--- src/rtl/ex_mem_pkg.sv ---
// Shared constants for the EX/MEM stage register: FSM state codes, default
// widths and the packed payload width.
package ex_mem_pkg;

    localparam logic [1:0] EMPTY = 2'b00;
    localparam logic [1:0] ONE   = 2'b01;
    localparam logic [1:0] TWO   = 2'b10;

    localparam int N_DEF     = 16;
    localparam int REGW_DEF  = 3;
    localparam int CTRLW_DEF = 4;
    localparam int CNTW_DEF  = 8;

    // Payload layout (MSB first): result, zero, ofl, wr_reg, ctrl
    function automatic int payload_w(input int n, input int regw, input int ctrlw);
        return n + 2 + regw + ctrlw;
    endfunction

    localparam int PAYLOAD_W = N_DEF + 2 + REGW_DEF + CTRLW_DEF;

endpackage

--- src/rtl/ex_mem_entry.sv ---
// One payload slot of the EX/MEM skid buffer: load-enabled register that
// clears to zero under synchronous active-low reset.
module ex_mem_entry
    import ex_mem_pkg::*;
#(
    parameter int W = PAYLOAD_W
) (
    input  logic         clk,
    input  logic         rst_n,
    input  logic         load_i,
    input  logic [W-1:0] d_i,
    output logic [W-1:0] q_o
);

    logic [W-1:0] data_q;

    always_ff @(posedge clk) begin
        if (!rst_n) begin
            data_q <= '0;
        end else if (load_i) begin
            data_q <= d_i;
        end
    end

    assign q_o = data_q;

endmodule

--- src/rtl/ex_mem_skid_reg.sv ---
// EX/MEM stage register with a 2-entry skid buffer, flush, and an overflow
// monitor (sticky flag plus saturating count of delivered Ofl results).
//
//   state | meaning
//   EMPTY | no entry held; in_ready=1, out_valid=0
//   ONE   | main holds the oldest entry; skid unused
//   TWO   | main and skid both full; in_ready=0
module ex_mem_skid_reg
    import ex_mem_pkg::*;
#(
    parameter int N     = N_DEF,
    parameter int REGW  = REGW_DEF,
    parameter int CTRLW = CTRLW_DEF,
    parameter int CNTW  = CNTW_DEF
) (
    input  logic             clk,
    input  logic             rst_n,
    input  logic             in_valid,
    output logic             in_ready,
    input  logic [N-1:0]     in_result,
    input  logic             in_zero,
    input  logic             in_ofl,
    input  logic [REGW-1:0]  in_wr_reg,
    input  logic [CTRLW-1:0] in_ctrl,
    input  logic             flush,
    output logic             out_valid,
    input  logic             out_ready,
    output logic [N-1:0]     out_result,
    output logic             out_zero,
    output logic             out_ofl,
    output logic [REGW-1:0]  out_wr_reg,
    output logic [CTRLW-1:0] out_ctrl,
    input  logic             ofl_clear,
    output logic             ofl_sticky,
    output logic [CNTW-1:0]  ofl_count
);

    localparam int PW = payload_w(N, REGW, CTRLW);
    localparam logic [CNTW-1:0] CNT_MAX = '1;

    logic [1:0]      state_q, state_d;
    logic            acc, dlv;
    logic            load_main, load_skid, main_from_skid;
    logic [PW-1:0]   in_payload, main_d, main_q, skid_q;
    logic            ofl_sticky_q;
    logic [CNTW-1:0] ofl_count_q;

    assign in_payload = {in_result, in_zero, in_ofl, in_wr_reg, in_ctrl};
    assign acc        = in_valid & in_ready;
    assign dlv        = out_valid & out_ready;

    always_ff @(posedge clk) begin
        if (!rst_n) begin
            state_q <= EMPTY;
        end else begin
            state_q <= state_d;
        end
    end

    always_comb begin
        state_d        = state_q;
        load_main      = 1'b0;
        load_skid      = 1'b0;
        main_from_skid = 1'b0;
        case (state_q)
            EMPTY: begin
                if (acc) begin
                    state_d   = ONE;
                    load_main = 1'b1;
                end
            end
            ONE: begin
                if (acc && !dlv) begin
                    state_d   = TWO;
                    load_skid = 1'b1;
                end else if (acc && dlv) begin
                    load_main = 1'b1;
                end else if (dlv) begin
                    state_d = EMPTY;
                end
            end
            TWO: begin
                if (dlv) begin
                    state_d        = ONE;
                    load_main      = 1'b1;
                    main_from_skid = 1'b1;
                end
            end
            default: state_d = EMPTY;
        endcase
        // Flush drops the incoming result; payload registers keep stale data.
        if (flush) begin
            state_d   = EMPTY;
            load_main = 1'b0;
            load_skid = 1'b0;
        end
    end

    always_comb begin
        in_ready  = (state_q != TWO);
        out_valid = (state_q != EMPTY);
    end

    assign main_d = main_from_skid ? skid_q : in_payload;

    ex_mem_entry #(.W(PW)) u_main (
        .clk    (clk),
        .rst_n  (rst_n),
        .load_i (load_main),
        .d_i    (main_d),
        .q_o    (main_q)
    );

    ex_mem_entry #(.W(PW)) u_skid (
        .clk    (clk),
        .rst_n  (rst_n),
        .load_i (load_skid),
        .d_i    (in_payload),
        .q_o    (skid_q)
    );

    assign {out_result, out_zero, out_ofl, out_wr_reg, out_ctrl} = main_q;

    // A delivered overflow beats a simultaneous clear, restarting the count at 1.
    always_ff @(posedge clk) begin
        if (!rst_n) begin
            ofl_sticky_q <= 1'b0;
            ofl_count_q  <= '0;
        end else if (dlv && out_ofl) begin
            ofl_sticky_q <= 1'b1;
            if (ofl_clear) begin
                ofl_count_q <= CNTW'(1);
            end else if (ofl_count_q != CNT_MAX) begin
                ofl_count_q <= ofl_count_q + CNTW'(1);
            end
        end else if (ofl_clear) begin
            ofl_sticky_q <= 1'b0;
            ofl_count_q  <= '0;
        end
    end

    assign ofl_sticky = ofl_sticky_q;
    assign ofl_count  = ofl_count_q;

endmodule

--- config.mk ---
export PLATFORM = asap7
export DESIGN_NAME = ex_mem_skid_reg
export DESIGN_NICKNAME = d
export VERILOG_FILES = /design/src/rtl/ex_mem_pkg.sv /design/src/rtl/ex_mem_entry.sv /design/src/rtl/ex_mem_skid_reg.sv
export SDC_FILE = /design/constraint.sdc
export NUM_CORES = 1
export LEC_CHECK = 0
export ABC_AREA = 1
export CAP_MARGIN = 25
export CORE_ASPECT_RATIO = 0.9
export CORE_MARGIN = 1.5
export CORE_UTILIZATION = 25
export CORNER = BC
export DETAILED_ROUTE_END_ITERATION = 8
export DONT_BUFFER_PORTS = 1
export SLEW_MARGIN = 20
export SYNTH_ARGS = -nofsm -noshare
export SYNTH_HDL_FRONTEND = slang
export SYNTH_SLANG_ARGS = --single-unit
--- constraint.sdc ---
# times in ps, capacitances in fF
create_clock -name clk -period 205 [get_ports clk]
set_clock_uncertainty 5 [all_clocks]
set_input_delay 51.25 -clock clk [delete_from_list [all_inputs] [get_ports clk]]
set_output_delay 51.25 -clock clk [all_outputs]
set_load 3 [all_outputs]
# == After elaboration in Yosys (flattened, before gate mapping) ==
# Cells that the tools add are included.
# totals
register_bits,61
in_bits,31
output_inout_bits,36
elab_cells,51
# op_classes
n_addsub,1
n_eq_ne,8
mux,23
bitwise_logic,3
n_reduce_logical,11
# ops
op,count
$mux 8,4
$mux 25,1
$mux 1,11
$mux 2,5
$add 8x1->8 const B,1
$ne 8x8->1 const B,1
$ne 2x2->1 const B,3
$ne 3x3->1 const B,2
$pmux 2 s3,1
$reduce_bool 2->1,3
$reduce_and 4->1,1
$logic_and 1x1->1,3
$pmux 1 s3,1
$and 1x1->1,2
$eq 2x1->1 const B,1
$eq 2x2->1 const B,1
$logic_not 2->1,1
$reduce_and 2->1,1
$reduce_or 2->1,1
$logic_not 1->1,1
$not 1->1,1

# == Longest topological paths before layout ==
# Gate-level depths: netlist of run 1.
# logic_depth
ltp_word,7
mapped_depth,7
mapped_depth_nobuf,6

# == Cells and area by module ==
# A second synthesis of run 1 with hierarchy kept.
# unflattened
hier_cells,413
area_unflattened_um2,55.521
# modules_own_cells
mod,n_inst,cells_per_inst,area_each_um2
ex_mem_entry,2,134,19.654
ex_mem_skid_reg,1,145,16.213

# == Least setup slack after synthesis of run 1 ==
# OpenSTA, ideal clock, no wires.
# synth_timing
kind,register to register
startpoint,reg state_q[0]
endpoint,"reg u_main.data_q[10], in the netlist u_main.q_o[10]"
setup_ps,15.0
arrival_ps,161.8
required_ps,185.0
slack_ps,23.2
stages_incl_launch_ff,8
n_path_buf,1
cell_sequence,DFFHQNx1 > INVx3 > NAND2x1 > NAND2x1 > AO21x2 > BUFx4f > AO21x1 > NOR2x2
# synth_between
elab_chain_len,7
# synth_rtl
element,line,rtl
"start, declared",ex_mem_skid_reg.sv:41,"logic [1:0] state_q, state_d;"
"start signal, assigned",ex_mem_skid_reg.sv:56,state_q <= state_d;
$ne 2x2->1 / $reduce_bool 2->1 (equally long branches),"ex_mem_skid_reg.sv:100, ex_mem_skid_reg.sv:101",
"$and 1x1->1, on equally long branches","ex_mem_skid_reg.sv:49, ex_mem_skid_reg.sv:50",
$logic_and 1x1->1 / $logic_not 1->1 (equally long branches),"ex_mem_skid_reg.sv:76, ex_mem_skid_reg.sv:73",
$mux 1 / $logic_and 1x1->1 (equally long branches),"ex_mem_skid_reg.sv:76, ex_mem_skid_reg.sv:73",
$mux 1,ex_mem_skid_reg.sv:73,if (acc && !dlv) begin
$pmux 1 s3,ex_mem_skid_reg.sv:65,case (state_q)
$mux 1,ex_mem_skid_reg.sv:92,if (flush) begin
"end signal, assigned",ex_mem_entry.sv:21,data_q <= d_i;
"end, declared",ex_mem_entry.sv:15,logic [W-1:0] data_q;
# Parallel ways exist; a longest one is shown, timed or not.
# A chain may end at the register's enable or synchronous reset.

# == Final worst setup path of run 1 ==
# layout_timing
startpoint,reg state_q[1]
endpoint,out in_ready
# layout_between
elab_chain_len,1
# layout_rtl
element,line,rtl
$ne 2x2->1,ex_mem_skid_reg.sv:100,in_ready = (state_q != TWO);
"end, declared",ex_mem_skid_reg.sv:19,"output logic in_ready,"
# No other way between the ends.

==> results of run 1 <==
==> kinds of logic after synthesis <==
group / count (synthesis) / synth area share
buffers and inverters: 64 / 0.0843
DFF: 61 / 0.388
AOI/OAI and AO/OA: 124 / 0.323
and+or+nand+nor: 81 / 0.188
xor gates and xnor gates: 5 / 0.0175
==> report_power, final <==
part	leakage (nW)	switching, mW	internal (mW)
logic	15.8	0.0714	0.0438
registers	10.0	0.0108	0.470
clock network	1.36	0.161	0.200
==> worst max-delay path, stage by stage, from the launching register on <==
cell and delay [ps]:
DFFHQNx2 54, NOR2x2 17, INVx1 17
==> cells in the mapped netlist (all sizes together), types with 2 or more instances <==
cell type,count,area [sq um]
AOI211,25,4.37
DFFHQN,61,17.8
OAI21,9,1.05
AO21,28,2.46
INV,42,1.87
AOI21,36,4.20
NOR2,56,6.12
NAND3,2,0.321
NAND2,18,1.63
BUF,22,2.00
OA21,25,2.55
XOR2,5,0.802
==> what timing repair did <==
item                                   4_1_cts  5_1_grt
hold buffers                                 3       24
setup endpoints to repair                    0       21
resized for setup                            0        1
endpoints found under the hold margin        4       25
==> state kept, by name (all words and copies together), names as in the netlist <==
signal      cells
ofl_count       8
ofl_sticky      1
state_q         2
u_main.q_o     25
u_skid.q_o     25
==> final timing paths <==
check / depth (start not counted) / endpoint / slack [ps]
worst max register to register: 5 / u_main.q_o[16]$_SDFFE_PN0P_ / 17
worst min register to register: 2 / u_main.q_o[13]$_SDFFE_PN0P_ / 43
worst min-delay path: 2 / u_main.q_o[13]$_SDFFE_PN0P_ / 4
worst max-delay path: 2 / in_ready / 14
==> per-layer routing <==
| metal | track usage | share of wire | vias up |
|---|---|---|---|
| M7 | 0 | 0 | - |
| M6 | 0 | 0 | 0 |
| M5 | 0.0197 | 0.055 | 0 |
| M4 | 0.0282 | 0.097 | 50 |
| M3 | 0.0748 | 0.46 | 140 |
| M2 | 0.0821 | 0.39 | 1576 |
| M1 | - | - | 1156 |
==> layout make-up <==
type,instances,area [sq um],area share
multi-input cells,210,24.2,0.469
flip-flops and latches,61,17.8,0.346
repair buffers,39,3.19,0.0620
well taps,94,2.74,0.0532
inverters,42,1.88,0.0365
clock buffers,15,1.72,0.0334
==> cells in the final DEF (no fill, tap or decap), drive strengths merged <==
| cell | n |
|---|---|
| XOR2 | 5 |
| AO21 | 28 |
| OAI21 | 9 |
| DFFHQN | 61 |
| OR3 | 1 |
| NOR3 | 1 |
| BUF | 54 |
| NOR2 | 56 |
| AOI211 | 25 |
| AND3 | 1 |
| AOI21 | 36 |
| OA21 | 25 |
| NAND2 | 18 |
| AOI22 | 1 |
| INV | 42 |
| NAND3 | 2 |
| OR4 | 1 |
| AND2 | 1 |
==> results.md, run 1 <==
* Status: completed
* Detail Placement HPWL at 659 um
* Rows at 47
* Final WS setup at 14.4 ps
* Largest fanout on the critical path at 5
* # fillers at 805
* Sequential area share after synthesis at 0.388
* Placer Congestion at 0.512
* DR vias at 2922
* ANT cells at 0
* Tmin final at 191 ps
* Hold Crit Start: in_result[4]
* Finished Cell Area at 51.5 sq um
* I/O Pins at 67
* Routed WL at 927 um
* Placed inst area at 47.8 sq um
* Synthesized cell area at 45.8 sq um
* Total GRT Usage at 0.0415
* Worst-Margin Slew at 78.1 ps
* VDD IR-drop max at 4.68 mV
* CTS tree: done
* Setup Fix Bufs, Post-CTS at 0
* Vias in the first global route at 2685
* Worst endpoint data arrival time at 134 ps
* Max-Slew Margin vs Limit at 0.756
* CTS H-tree lvls at 3
* Skew-Pair Late Insertion Delay at 46 ps
* Crit path from: state_q[1]$_SDFFE_PP0P_
* M3 WL at 424 um
* GR Overflow Total at 0
* Worst Path Required at 149 ps
* Longest Clk Path Bufs at 2
* Fin. max-slew vios at 0
* Final Hold Vio Count at 0
* Setup total negative slack at 0 ps
* Wire length per cell at 2.01 um
* Finished Core Util at 0.285
* Period utilization at 0.930
* Post-synthesis average cell area at 0.137 sq um
* CTS sink cnt at 61
* Inserted Clock Buffers at 9
* Residual DRC at 0
* Hold slack at 3.86 ps
* # nets final at 394
* Hold crit path type: in -> reg
* Share of post-route cells with drive strength above 1 at 0.302
* Power Total at 956 uW
* WS Path Type: reg -> out
* Max_cap viols at 0
* Maximum clock rate at 5250 MHz
* Core area at 181 sq um
* Leak at 27.2 nW
* Routed length on M2 at 361 um
* Nature of the critical path endpoint: output port
* Syn nets at 366
* 1st-iter DRT viols at 38
* Register bit count reported by yosys at 61
* First-pass GRT wire length at 1410 um
* Die Y at 15.8 um
* Final setup violation count at 0
* Layout area overhead at 12.4%
* P per Cell Area at 18600 nW/um^2
* Largest net degree at the start of global routing at 51
* Port buffer count at 0
* Ys flop type: DFFHQNx1
* FFs w/ async S/R, synth at 0
* Post-Syn Instances at 335
* RR Startpoint: state_q[1]$_SDFFE_PP0P_
* Initial core utilization at 0.253
* Chip width at 17.3 um
* Non-Filler Instances at 461
* 1st-pass router iterations at 2
* Startpoint Class: flip-flop
* Clock Tree Root: BUFx4
* Pre-CTS setup slack at 7.73 ps
* Inst Count DP at 419
* YS warnings at 1
* Vias per cell at 6.34
* Routed wl M4 at 90 um
* Post-DRT Antenna Nets at 0
* Synth cell types at 25
* Die area at 274 sq um
* Worst-path clk slew at 15 ps
* RSZ-0062 raised after global routing: no
Power figures use the tool's default switching activity.
==> run 2, diff against run 1 <==
--- a/config.mk
+++ b/config.mk
@@ -16,4 +16,6 @@
 export SLEW_MARGIN = 20
 export SYNTH_ARGS = -nofsm -noshare
 export SYNTH_HDL_FRONTEND = slang
+export SYNTH_HIERARCHICAL = 1
+export SYNTH_MINIMUM_KEEP_SIZE = 0
 export SYNTH_SLANG_ARGS = --single-unit
==> run 2 against run 1 <==
Net effect: first-iteration DRC count grew 82%; global-route usage rose by 0.37 points; synthesized cell count grew 23%; clock-buffer cell count decreased by 1; clock power is essentially flat; critical path type is now reg -> reg.
==> results.md, run 2 <==
* Status: completed
* Period utilization at 0.982 (+0.0523)
* First-pass GRT wire length at 1770 um (+26%)
* Top cell type's share of synthesized area at 0.320 (-0.0677)
* Detail Placement HPWL at 863 um (+31%)
* Nature of the critical path endpoint: flip-flop
* Reg2reg end: u_main/q_o[23]$_SDFFE_PN0P_
* Final WS setup at 3.66 ps (-10.7 ps)
* Largest net degree at the start of global routing at 53 (+3.9%)
* Pre-CTS setup slack at -2.16 ps (-9.89 ps)
* RSZ-0062 raised after global routing: yes
* FFs w/ async S/R, synth at 0 (unchanged)
* Hold crit path type: in -> reg
* GR Overflow Total at 0 (unchanged)
* Crit path top cell by count: NOR2x2
* CTS sink cnt at 61 (unchanged)
* Area contributors post-synth: DFFHQNx1 (32%), NOR2x2 (22%), OAI21x1 (12%), INVx1 (5.1%), AND3x1 (4.6%)
* Worst endpoint data arrival time at 241 ps (+106 ps)
* Setup total negative slack at 0 ps (unchanged)
* I/O Pins at 67 (unchanged)
* Worst-path clk slew at 16 ps (about the same)
* Placed inst area at 56.5 sq um (+18%)
* Skew-Pair Late Insertion Delay at 46 ps (about the same)
* Most frequent cell after synthesis: NOR2x2
* Core area at 216 sq um (+19%)
* Register bit count reported by yosys at 61 (unchanged)
* Startpoint Class: flip-flop
* Tmin final at 201 ps (+10.7 ps)
* Largest fanout on the critical path at 13 (+8)
* YS warnings at 34 (+33)
* CTS H-tree lvls at 3 (unchanged)
* Worst-Margin Slew at 110 ps (+32.2 ps)
* Layout area overhead at 9.06%
* Sequential area share after synthesis at 0.320 (-0.0677)
* Worst path slowest cell: OA211x2
* Post-Syn Instances at 413 (+23%)
* Max incr delay on CP at 40 ps (-14 ps)
* Worst Path Buf+Inv at 2 (+1)
* Crit-path cells: BUFx3, NOR2x2, NOR2x1, AO21x1, OA211x2, BUFx6f, OAI21x1, NOR2x2
* Finished Core Util at 0.281 (-0.00402)
* Total GRT Usage at 0.0451 (+0.00366)
* Syn nets at 444 (+21%)
* Non-Filler Instances at 551 (+20%)
* Maximum clock rate at 4970 MHz (-5.3%)
* Synthesized cell area at 55.5 sq um (+21%)
* DR vias at 3333 (+14%)
* Worst Hold Depth at 2 (unchanged)
* Finished Cell Area at 60.6 sq um (+18%)
* Crit-path leading delay family: compound AO/OA/AOI/OAI gates
* Post-DRT Antenna Nets at 0 (unchanged)
* Hold Crit Start: ofl_clear
* Reg2Reg Setup Slack at 4 ps (-13 ps)
* 1st-iter DRT viols at 69 (+82%)
* Placer Congestion at 0.500 (-2.3%)
* # nets final at 475 (+21%)
* Final setup violation count at 0 (unchanged)
* Synth cell types at 28 (+12%)
* # fillers at 961 (+19%)
* Max-Slew Margin vs Limit at 0.655 (-0.101)
* Clock Tree Root: BUFx4
* Rows at 51 (+8.5%)
* VDD IR-drop max at 4.14 mV (-11%)
* Final Hold Vio Count at 0 (unchanged)
* WS Path Type: reg -> reg
* Initial core utilization at 0.257 (+0.00409)
* Share of post-route cells with drive strength above 1 at 0.361 (+0.0583)
* Die area at 321 sq um (+17%)
* R2R depth at 8 (+3)
* Longest Clk Path Bufs at 2 (unchanged)
* P per Cell Area at 16300 nW/um^2 (-12%)
* RR Startpoint: state_q[0]$_SDFFE_PP0P_
* 1st-pass router iterations at 4 (+2)
* Worst Path Required at 244 ps (+96 ps)
* Inst Count DP at 507 (+21%)
* Port buffer count at 0 (unchanged)
* Fin. max-slew vios at 0 (unchanged)
* Chip width at 18.7 um (+8.3%)
* Vias in the first global route at 3144 (+17%)
* Vias per cell at 6.05 (-4.6%)
* Most frequent cells in the layout: NOR2x2 (85), INVx1 (64), DFFHQNx1 (61)
* Post-synth top cells: NOR2x2 (85), INVx1 (65), DFFHQNx1 (61)
* ANT cells at 0 (unchanged)
* Max_cap viols at 0 (unchanged)
* Die Y at 17.1 um (+8.1%)
* Hold endpoint: ofl_count[7]$_SDFFE_PN0P_
* Most common cell after layout, fill and taps aside: NOR2x2
* Routed WL at 1190 um (+28%)
* Wire length per cell at 2.16 um (+7.2%)
* Post-synthesis average cell area at 0.134 sq um (-1.8%)
* CTS tree: done
* Residual DRC at 0 (unchanged)
* Leak at 35.4 nW (+30%)
* Ys flop type: DFFHQNx1
* Inserted Clock Buffers at 9 (unchanged)
* Synth area leader: DFFHQNx1
==> run 2: where the power goes <==
group | internal (mW) | switching, mW
registers | 0.468 | 0.00449
clock network | 0.189 | 0.171
logic | 0.0572 | 0.0940
total | 0.714 | 0.270
==> run 2: per-stage QoR <==
step / power [mW] / hold slack [ps]
3_3_place_gp: 0.620 / 41.3
3_5_place_dp: 0.621 / 41.8
6_report: 0.984 / 5.76
2_1_floorplan: 0.630 / 39.5
5_1_grt: 1.01 / 2.83
4_1_cts: 0.982 / 0.0718
==> run 2: cell families (layout without fill, tap and decap cells) <==
| logic type | count (synthesis) | count (layout) | synth area share |
|---|---|---|---|
| compound gates | 100 | 100 | 0.196 |
| xor+xnor | 4 | 4 | 0.0118 |
| buf+inv | 94 | 129 | 0.129 |
| flops | 61 | 61 | 0.320 |
| simple gates | 154 | 155 | 0.343 |
==> run 2: cell type report <==
class	instances	area [sq um]	area share
Clock inverter	2	0.146	0.00241
Tap cell	102	2.97	0.0491
Timing Repair Buffer	42	3.89	0.0643
Inverter	71	3.48	0.0575
Clock buffer	14	1.62	0.0267
Sequential cell	61	17.8	0.294
Multi-Input combinational cell	259	30.6	0.506
==> run 2: how the worst max path moves through the flow <==
stage | from | end | slack [ps] | cells after the start
detailed placement | out_ready | u_main/q_o[12]$_SDFFE_PN0P_ | -2 | 7
global route | state_q[0]$_SDFFE_PP0P_ | u_main/q_o[0]$_SDFFE_PN0P_ | -0.9 | 9
finish | state_q[0]$_SDFFE_PP0P_ | u_main/q_o[23]$_SDFFE_PN0P_ | 4 | 8
CTS | state_q[1]$_SDFFE_PP0P_ | out_valid | 5 | 3
global placement | out_ready | u_main/q_o[17]$_SDFFE_PN0P_ | 1 | 8
floorplan | out_ready | u_main/q_o[3]$_SDFFE_PN0P_ | -6 | 10
==> run 2: what timing repair did <==
item	in CTS	in global routing
pin swaps	1	4
gates resized for setup	1	2
setup endpoints to repair	1	15
cloned	1	0
hold buffers	13	12
setup buffers	2	0
hold endpoints to repair	13	12
==> run 2: metal layers <==
| layer | share of wire | global-route usage | wire length (um) | up-vias |
|---|---|---|---|---|
| M3 | 0.47 | 0.0830 | 563 | 140 |
| M1 | - | - | - | 1345 |
| M7 | 0 | 0 | 0 | - |
| M4 | 0.098 | 0.0292 | 116 | 53 |
| M5 | 0.066 | 0.0259 | 78 | 0 |
| M6 | 0 | 0 | 0 | 0 |
| M2 | 0.36 | 0.0853 | 431 | 1795 |
==> run 3, diff against run 2 <==
--- a/config.mk
+++ b/config.mk
@@ -16,6 +16,4 @@
 export SLEW_MARGIN = 20
 export SYNTH_ARGS = -nofsm -noshare
 export SYNTH_HDL_FRONTEND = slang
-export SYNTH_HIERARCHICAL = 1
-export SYNTH_MINIMUM_KEEP_SIZE = 0
 export SYNTH_SLANG_ARGS = --single-unit
==> constraint.sdc (replaced) <==
# times in ps, capacitances in fF
create_clock -name clk -period 220 [get_ports clk]
set_clock_uncertainty 5 [all_clocks]
set_input_delay 55 -clock clk [delete_from_list [all_inputs] [get_ports clk]]
set_output_delay 55 -clock clk [all_outputs]
set_load 3 [all_outputs]
==> run 3 against run 2 <==
Net effect: clock power up 26%; sequential power down 5.5%; sequential share of layout area up 6.1 points; via count down 18%; final cell count down 21%; clock-buffer cell count unchanged; combinational power down 36%; critical endpoint is now u_main.q_o[3]$_SDFFE_PN0P_.
==> results.md, run 3 (same netlist as run 1, synthesis figures left out) <==
* Wire length per cell at 2.01 um (-6.6%)
* # nets final at 365 (-23%)
* Largest net degree at the start of global routing at 51 (-3.8%)
* Share of post-route cells with drive strength above 1 at 0.242 (-0.119)
* Setup total negative slack at 0 ps (unchanged)
* 1st-pass router iterations at 2 (-2)
* Final Hold Vio Count at 0 (unchanged)
* Residual DRC at 0 (unchanged)
* Worst Path Required at 252 ps (+8 ps)
* Max_cap viols at 0 (unchanged)
* Post-cts sizing count at 0 (-1)
* Nature of the critical path endpoint: flip-flop
* Chip width at 17.3 um (-7.7%)
* Total GRT Usage at 0.0409 (-0.00429)
* CTS Hold Bufs at 1 (-12)
* Detail Placement HPWL at 622 um (-28%)
* First-pass GRT wire length at 1390 um (-22%)
* CTS H-tree lvls at 3 (unchanged)
* Initial core utilization at 0.253 (-0.00409)
* Layout area overhead at 9.51%
* Die area at 274 sq um (-15%)
* Longest Clk Path Bufs at 2 (unchanged)
* R2R depth at 5 (-3)
* Hold endpoint: u_skid.q_o[21]$_SDFFE_PN0P_
* I/O Pins at 67 (unchanged)
* Routed WL at 872 um (-27%)
* Inserted Clock Buffers at 9 (unchanged)
* Port buffer count at 0 (unchanged)
* 1st-iter DRT viols at 49 (-29%)
* Hold crit path type: in -> reg
* CTS sink cnt at 61 (unchanged)
* Period utilization at 0.972 (-0.0106)
* Non-Filler Instances at 433 (-21%)
* Worst-path clk slew at 17 ps (+2 ps)
* Reg2reg end: u_main.q_o[3]$_SDFFE_PN0P_
* Core area at 181 sq um (-16%)
* Setup Fix Bufs, Post-CTS at 0 (-2)
* Worst Hold Depth at 1 (-1)
* P per Cell Area at 19900 nW/um^2 (+22%)
* Leak at 26.6 nW (-25%)
* Reg2Reg Setup Slack at 6 ps (+3 ps)
* Status: completed
* VDD IR-drop max at 6.71 mV (+62%)
* Max-Slew Margin vs Limit at 0.667 (+0.0123)
* Worst-Margin Slew at 106 ps (-3.93 ps)
* Tmin final at 214 ps (+12.4 ps)
* Rows at 47 (-7.8%)
* Routed wl M4 at 79 um (-32%)
* Final setup violation count at 0 (unchanged)
* Most frequent cells in the layout: DFFHQNx1 (61), INVx1 (40), AOI21x1 (36)
* Crit-path cells: NOR2x2, NAND2x2, BUFx6f, AOI211x1, NOR2x2
* ANT cells at 0 (unchanged)
* Crit path top cell by count: NOR2x2
* RSZ-0062 raised after global routing: no
* RR Startpoint: state_q[1]$_SDFFE_PP0P_
* Skew-Pair Late Insertion Delay at 46 ps (about the same)
* GR Overflow Total at 0 (unchanged)
* M3 WL at 408 um (-28%)
* Worst endpoint data arrival time at 246 ps (+5 ps)
* Placer Congestion at 0.509 (+1.8%)
* WS Path Type: reg -> reg
* Max incr delay on CP at 58 ps (+18 ps)
* Worst path slowest cell: DFFHQNx1
* Clock Tree Root: BUFx4
* Inst Count DP at 415 (-18%)
* Vias in the first global route at 2733 (-13%)
* Startpoint Class: flip-flop
* Maximum clock rate at 4680 MHz (-5.8%)
* Fin. max-slew vios at 0 (unchanged)
* Vias per cell at 6.31 (+4.3%)
* Most common cell after layout, fill and taps aside: DFFHQNx1
* Largest fanout on the critical path at 50 (+37)
* Die Y at 15.8 um (-7.5%)
* DR vias at 2733 (-18%)
* CTS tree: done
* Post-DRT Antenna Nets at 0 (unchanged)
* Routed length on M2 at 335 um (-22%)
* Hold Crit Start: in_result[12]
==> run 3: cell count changes in the layout (fill, tap and decap cells not counted), moves of 10 or more <==
cell	change
AOI211x1	+25
INVx1	-24
NOR2x2	-64
OA21x2	+25
NOR2x1	+10
AOI21x1	+26
BUFx2	-23
AND3x1	-28
OAI21x1	-50
==> run 3: cell type report <==
cell class	instances	area, sq um
Multi-Input combinational cell	210	24.2
Clock inverter	2	0.175
Tap cell	94	2.74
Inverter	42	1.88
Sequential cell	61	17.8
Clock buffer	14	2.29
Timing Repair Buffer	10	1.14
Fill cell	806	131
==> run 3: worst max-delay path by stage <==
stage                                 start                          end  slack, ps  cells after the start
floorplan           state_q[0]$_SDFFE_PP0P_  u_main.q_o[10]$_SDFFE_PN0P_         38                      7
global route        state_q[1]$_SDFFE_PP0P_   u_main.q_o[4]$_SDFFE_PN0P_        0.4                      5
global placement                  out_ready  u_main.q_o[18]$_SDFFE_PN0P_         16                      7
detailed placement                out_ready  u_main.q_o[16]$_SDFFE_PN0P_         15                      7
CTS                 state_q[1]$_SDFFE_PP0P_                     in_ready         13                      2
finish              state_q[1]$_SDFFE_PP0P_   u_main.q_o[3]$_SDFFE_PN0P_          6                      5
==> run 3: critical path: cells and delay by family, from the launching register on <==
| family | cells | cell delay (ps) |
|---|---|---|
| and+or+nand+nor | 3 | 43 |
| buffers and inverters | 1 | 30 |
| DFF | 1 | 58 |
| AOI/OAI and AO/OA | 1 | 40 |
==> run 3: report_power, final <==
group | switching (mW) | internal (mW)
Combinational | 0.0630 | 0.0332
Sequential | 0.00984 | 0.437
Clock | 0.170 | 0.285
==> run 3: routing by layer <==
layer | share of wire | GRT usage
M2 | 0.38 | 0.0779
M3 | 0.47 | 0.0786
M4 | 0.091 | 0.0261
M5 | 0.057 | 0.0181
M6 | 0 | 0
M7 | 0 | 0
==> run 3: stage by stage <==
| stage | power [mW] | hold WS, ps | utilization | cell area, sq um | setup slack [ps] |
|---|---|---|---|---|---|
| after floorplan | 0.551 | 41.5 | - | 45.8 | 38.2 |
| after global routing | 1.03 | 0.379 | 0.277 | 50.2 | 0.370 |
| final | 0.998 | 4.88 | 0.277 | 50.2 | 6.25 |
| after CTS | 1.01 | 0.478 | 0.277 | 50.1 | 13.4 |
| after global placement | 0.557 | 42.7 | 0.263 | 47.6 | 15.9 |
| after detailed placement | 0.558 | 42.9 | 0.263 | 47.6 | 14.8 |
